## config.mk

```make
export PLATFORM = ihp-sg13g2
export DESIGN_NAME = fetch_stage_flat
export DESIGN_NICKNAME = d
export VERILOG_FILES = /design/src/rtl/cpu_types_pkg.sv /design/src/rtl/fetch_decode_if.sv /design/src/rtl/fetch_predict.sv /design/src/rtl/fetch_stage.sv /design/src/flat_wrapper.sv
export SDC_FILE = /design/constraint.sdc
export NUM_CORES = 1
export LEC_CHECK = 0
export BUFFER_PORTS_ARGS = -buffer_cell sg13g2_buf_2
export CAP_MARGIN = 5
export CORE_MARGIN = 22
export CORE_UTILIZATION = 30
export CTS_BUF_LIST = sg13g2_buf_16
export DETAILED_ROUTE_END_ITERATION = 10
export PLACE_DENSITY = 0.46
export SETUP_SLACK_MARGIN = 0.1
export SLEW_MARGIN = 20
export SYNTH_ARGS = -nofsm -noshare
export SYNTH_HDL_FRONTEND = slang
export SYNTH_HIERARCHICAL = 1
export SYNTH_SLANG_ARGS = --single-unit
export TNS_END_PERCENT = 30
```

## constraint.sdc

```tcl
create_clock -name CLK -period 4.7 [get_ports CLK]
set_input_delay 0.94 -clock CLK [delete_from_list [all_inputs] [get_ports CLK]]
set_output_delay 0.94 -clock CLK [all_outputs]
set_load 0.005 [all_outputs]
```

## src/rtl/cpu_types_pkg.sv

```systemverilog
// cpu_types_pkg: shared CPU word, opcode and instruction-field types.
package cpu_types_pkg;

    typedef logic [31:0] word_t;

    typedef enum logic [5:0] {
        RTYPE = 6'h00,
        J     = 6'h02,
        JAL   = 6'h03,
        BEQ   = 6'h04,
        BNE   = 6'h05,
        HALT  = 6'h3F
    } opcode_t;

    typedef struct packed {
        opcode_t     opcode;
        logic [4:0]  rs;
        logic [4:0]  rt;
        logic [15:0] imm;
    } i_t;

    typedef struct packed {
        opcode_t     opcode;
        logic [25:0] addr;
    } j_t;

    typedef struct packed {
        word_t instruction;
        word_t instr_npc;
        logic  branch_taken;
    } fd_latch_t;

endpackage

```

## src/rtl/fetch_decode_if.sv

```systemverilog
// fetch_decode_if: fetch/decode pipeline latch outputs and the corrected-target return path.
interface fetch_decode_if
    import cpu_types_pkg::*;
();
    word_t instruction;
    word_t instr_npc;
    logic  branch_taken;
    word_t branch_target;

    modport fetch  (output instruction, instr_npc, branch_taken, input branch_target);
    modport decode (input instruction, instr_npc, branch_taken, output branch_target);
endinterface

```

## src/rtl/fetch_predict.sv

```systemverilog
// fetch_predict: static predictor; backward BEQ/BNE and J/JAL taken, all else falls through.
module fetch_predict
    import cpu_types_pkg::*;
(
    input  word_t instr_i,
    input  word_t npc_i,
    output logic  taken_o,
    output word_t target_o
);
    j_t          jf;
    logic [15:0] imm;
    logic        is_br;
    logic        is_j;
    assign jf       = j_t'(instr_i);
    assign imm      = instr_i[15:0];
    assign is_br    = (jf.opcode == BEQ) || (jf.opcode == BNE);
    assign is_j     = (jf.opcode == J) || (jf.opcode == JAL);
    assign taken_o  = is_j || (is_br && imm[15]);
    assign target_o = is_j    ? {npc_i[31:28], jf.addr, 2'b00} :
                      taken_o ? npc_i + {{14{imm[15]}}, imm, 2'b00} : npc_i;
endmodule

```

## src/rtl/fetch_stage.sv

```systemverilog
// fetch_stage: PC, instruction-memory read, static prediction and the F/D latch.
module fetch_stage
    import cpu_types_pkg::*;
#(
    parameter word_t PC_INIT = 32'h0000_0000
) (
    input  logic  CLK,
    input  logic  nRST,
    input  logic  ihit,
    input  word_t imemload,
    output logic  iREN,
    output word_t iaddr,
    input  logic  fd_stall,
    input  logic  fd_flush,
    input  logic  redirect,
    fetch_decode_if.fetch fdif
);
    word_t     pc_q, pc_d, npc, pred_target;
    logic      halted_q, halted_d, pred_taken, is_halt;
    fd_latch_t latch_q, latch_d;

    assign npc     = pc_q + 32'd4;
    assign is_halt = opcode_t'(imemload[31:26]) == HALT;
    assign iaddr   = pc_q;
    assign iREN    = !halted_q;
    assign fdif.instruction  = latch_q.instruction;
    assign fdif.instr_npc    = latch_q.instr_npc;
    assign fdif.branch_taken = latch_q.branch_taken;

    fetch_predict u_predict (
        .instr_i  (imemload),
        .npc_i    (npc),
        .taken_o  (pred_taken),
        .target_o (pred_target)
    );

    always_comb begin
        pc_d     = pc_q;
        halted_d = halted_q;
        latch_d  = latch_q;
        if (redirect) begin
            pc_d     = fdif.branch_target;
            halted_d = 1'b0;
            latch_d  = '0;
        end else if (fd_stall) begin
            latch_d = fd_flush ? '0 : latch_q;
        end else begin
            latch_d = '0;
            if (!halted_q && ihit) begin
                // HALT parks the PC on itself and is latched exactly once
                pc_d     = is_halt ? pc_q : (pred_taken ? pred_target : npc);
                halted_d = is_halt;
                latch_d  = fd_flush ? '0 : '{imemload, npc, pred_taken};
            end
        end
    end

    always_ff @(posedge CLK or negedge nRST) begin
        if (!nRST) begin
            pc_q     <= PC_INIT;
            halted_q <= 1'b0;
            latch_q  <= '0;
        end else begin
            pc_q     <= pc_d;
            halted_q <= halted_d;
            latch_q  <= latch_d;
        end
    end
endmodule

```

## src/flat_wrapper.sv

```systemverilog
// flat-port wrapper written by rule: the top's interface ports become plain ports
module fetch_stage_flat import cpu_types_pkg::*;
#(
    parameter word_t PC_INIT = 32'h0000_0000
)
  (CLK, nRST, ihit, imemload, iREN, iaddr, fd_stall, fd_flush, redirect, fdif_instruction, fdif_instr_npc, fdif_branch_taken, fdif_branch_target);
  fetch_decode_if fdif_i ();
  input  logic CLK;
  input  logic nRST;
  input  logic ihit;
  input  word_t imemload;
  output logic iREN;
  output word_t iaddr;
  input  logic fd_stall;
  input  logic fd_flush;
  input  logic redirect;
  output wire logic [$bits(fdif_i.instruction)-1:0] fdif_instruction;
  output wire logic [$bits(fdif_i.instr_npc)-1:0] fdif_instr_npc;
  output wire logic [$bits(fdif_i.branch_taken)-1:0] fdif_branch_taken;
  input wire logic [$bits(fdif_i.branch_target)-1:0] fdif_branch_target;
  assign fdif_instruction = fdif_i.instruction;
  assign fdif_instr_npc = fdif_i.instr_npc;
  assign fdif_branch_taken = fdif_i.branch_taken;
  assign fdif_i.branch_target = fdif_branch_target;
  fetch_stage #(.PC_INIT(PC_INIT)) u_core (.CLK(CLK), .nRST(nRST), .ihit(ihit), .imemload(imemload), .iREN(iREN), .iaddr(iaddr), .fd_stall(fd_stall), .fd_flush(fd_flush), .redirect(redirect), .fdif(fdif_i));
endmodule
```

==> flow_summary.yaml <==
drt:
  drt_iter0_drc: 414
  drc_markers: 0
  drtPass1Iterations: 5
  wl_mm: 37.6
  dr_total_vias: 6975
  drt-wirelength-per-cell_um: 34.3
  ant_nets: 0
  vias_per_cell: 6.36
sta:
  final.setup.worst_slack_ns: 1.26
  final.setup_skew_ns: 0.00729
  period_needed_ns: 3.44
  fmax_mhz: 290
  final_max_slew_viol_count: 0
  setup-violations-final: 0
  drv_fanout: 1
  setup-tns-final_ns: 0
  timing.max_slew.rel_slack: 0.801
  worstMarginPinSlew_ns: 0.498
  unrepaired_setup_endpoints_after_global_routing: "no"
  final.period_utilization: 0.732
  hold_viol: 0
  finalHoldWorstSlack_ns: 0.280
critical_path:
  worstSetupPathType: "reg2reg"
  critical_path.max_fanout: 8
  worstReg2RegEnd: "u_core/iaddr[31]"
  timing.critical_path.to_type: "register"
  timing.rr.start: "u_core/iaddr[2]"
  crit_top_cell: "sg13g2_and2_1"
  critical_path_at_ns: 3.55
  cp_cell_sequence: "and4_1 -> and2_1 -> and3_1 -> nand3_1 -> xnor2_1 -> inv_1 -> and2_1 -> or2_1 -> a21o_1 -> a22oi_1 -> o21ai_1 -> or4_1 -> buf_1 -> a21oi_1 -> mux2_1 -> o21ai_1 -> a22oi_1 -> and2_1 -> a221oi_1 -> and3_1"
  ff2ff_path_depth: 20
  timing.critical_path.max_delay_family: "simple AND/OR/NAND/NOR gates"
  worst_path_largest_cell_delay_ns: 0.28
  worst-path-buf-inv: 2
  worst_setup_path_start_kind: "register"
  critical_path_required_time_ns: 4.81
  crit_path_top_delay_cell: "sg13g2_or4_1"
  cp-startpoint: "u_core/iaddr[2]"
  setup.reg_to_reg.worst_slack_ns: 1.26
final_layout:
  fraction_of_final_layout_cells_with_drive_strength_greater_than_1: 0.175
  fin_area_um2: 14800
  antenna-diode-count: 0
  syn_to_layout_area_delta_pct: 19.3
  fillerInstances: 2737
  layout.nets: 1155
  fin_cells: 1097
  layout.core_utilization: 0.364
floorplanning:
  floorplan.die_area_um2: 61200
  dieHeight_um: 247
  number_of_ports_placed_on_the_die_boundary: 168
  floorplan.initialDensity: 0.305
  core.rowCount: 53
  core_area_um2: 40700
  well_tap_count: 0
  die_width_um: 247
global_routing:
  maximum_number_of_pins_on_one_net_before_global_route_repair: 17
  grt_antenna_before_repair: 0
  vias_in_the_first_global_route: 7335
  track_usage: 0.0818
  grt_pass1_wl_mm: 55.5
  overflow: 0
hold_path:
  hold_class: "reg2reg"
  hold_start: "u_core/fdif.instr_npc[12]"
  cell_depth_of_the_worst_hold_path: 2
  min_to: "u_core/fdif.instr_npc[12]"
pwr:
  leakage_nw: 1670
  total_power_mw: 2.44
  vdd_ir_drop_max_mv: 3.06
  p_per_area_nw_per_um2: 165
status:
  outcome: "finished with violations"
  failed_checks: "max-fanout violations"
placement:
  placement.io_buffers: 167
  post-dp-hpwl_mm: 31.3
  detailedPlace.worstSlack_ns: 1.34
  placed_cell_count: 1066
  detailed_place.area_um2: 14000
  place.gp.congestion: 0.532
clocking:
  cts-htree-levels: 4
  max_root_sink_buffers: 2
  ctsResizeCount: 0
  tritoncts: "done"
  tritoncts.num_buffers: 17
  worst_setup_hold_path_clk_slew_ns: 0.03
  clkSinkCount: 98
  clock_latency_ns: 0.23
  postCtsSetupBuffers: 0
  ctsRootBufferMaster: "sg13g2_buf_16"
  hold_buffers: 0
synthesis:
  syn-mean-instance-area_um2: 14.2
  synth.yosys.seq_area_share: 0.387
  synth_warnings: 5
  synthDistinctLibCells: 34
  syn_nets: 945
  postSynthCellCount: 875
  ys_seq_elements: 98
  syn-cell-area_um2: 12400
run:
  cap_violations: 0
==> synthesized netlist by cell type <==
cell type / instances / area, µm²
sg13g2_buf_2: 3 / 27.2
sg13g2_or4_1: 2 / 29.0
sg13g2_nand3b_1: 12 / 152
sg13g2_and2_1: 39 / 354
sg13g2_nand2b_1: 11 / 99.8
sg13g2_a21oi_1: 36 / 327
sg13g2_xor2_1: 12 / 174
sg13g2_dfrbpq_1: 98 / 4800
sg13g2_buf_4: 9 / 131
sg13g2_and3_1: 8 / 102
sg13g2_inv_1: 91 / 495
sg13g2_a21o_1: 35 / 445
sg13g2_or3_1: 3 / 38.1
sg13g2_a21oi_2: 1 / 14.5
sg13g2_nor4_2: 2 / 43.5
sg13g2_nor3_1: 19 / 172
sg13g2_and4_2: 1 / 16.3
sg13g2_a221oi_1: 11 / 160
sg13g2_nor2b_1: 12 / 109
sg13g2_buf_1: 41 / 298
sg13g2_mux2_1: 29 / 526
sg13g2_o21ai_1: 84 / 762
sg13g2_and4_1: 10 / 145
sg13g2_xnor2_1: 32 / 464
sg13g2_buf_8: 4 / 94.3
sg13g2_nor2_1: 38 / 276
sg13g2_nor3_2: 2 / 32.7
sg13g2_nor4_1: 12 / 131
sg13g2_nand3_1: 30 / 272
sg13g2_nand4_1: 16 / 174
sg13g2_a22oi_1: 79 / 857
sg13g2_or2_2: 2 / 21.8
sg13g2_nand2_1: 86 / 624
sg13g2_or2_1: 5 / 45.4
==> final cells by class <==
type	instances	area, µm²	share of cell area
Inverter	91	495	0.0334
Clock buffer	17	771	0.0520
Sequential cell	98	4800	0.324
Clock inverter	14	76.2	0.00514
Timing Repair Buffer	248	2100	0.142
Multi-Input combinational cell	629	6570	0.443
==> how the worst max path moves through the flow <==
stage                             endpoint  slack (ns)  depth (start not counted)
after floorplan           u_core/iaddr[31]        1.86                         24
after global placement    u_core/iaddr[31]        1.34                         20
after detailed placement  u_core/iaddr[31]        1.34                         20
after CTS                 u_core/iaddr[31]        1.34                         20
after global routing      u_core/iaddr[31]         1.0                         20
final                     u_core/iaddr[31]        1.26                         20
==> logic make-up (layout without fill, tap and decap cells) <==
family,after synthesis,count (layout),share of synthesized area
AO/OA/AOI/OAI,246,246,0.207
XOR/XNOR,44,44,0.0515
buffers and inverters,148,370,0.0842
flip-flops,98,98,0.387
multiplexers,29,29,0.0424
AND/OR/NAND/NOR,310,310,0.229
==> worst min-delay path, delay by kind of cell (launching register included) <==
family / cells / cell delay [ns]
AOI/OAI and AO/OA: 1 / 0.04
and+or+nand+nor: 1 / 0.03
DFF: 1 / 0.17
==> sequential cells by signal (all words and copies together) (netlist names) <==
signal,count
u_core/iaddr,32
u_core/fdif.instr_npc,32
u_core/halted_q,1
u_core/fdif.instruction,32
u_core/fdif.branch_taken,1
==> power breakdown <==
group	total (mW)	internal, mW	switching [mW]
Sequential	1.21	1.18	0.0346
Combinational	0.413	0.164	0.249
Clock	0.816	0.531	0.284
Total	2.44	1.87	0.568
==> layout by cell type (no fill, tap or decap), types with 36 or more instances in the layout <==
cell and n:
sg13g2_inv_1 105, sg13g2_dfrbpq_1 98, sg13g2_a22oi_1 79, sg13g2_buf_2 167
sg13g2_nand2_1 86, sg13g2_nor2_1 38, sg13g2_o21ai_1 84, sg13g2_and2_1 39
sg13g2_buf_1 81, sg13g2_a21oi_1 36
==> metal layers <==
layer | vias to the layer above | part of all wire | routed length, µm | GRT usage
Metal3 | 121 | 0.50 | 18700 | 0.146
Metal1 | 3576 | - | - | -
Metal5 | - | 0.000027 | 1 | 0
Metal4 | 2 | 0.017 | 636 | 0.000286
Metal2 | 3276 | 0.49 | 18300 | 0.185
No activity file was read; power rests on OpenSTA's default activity.
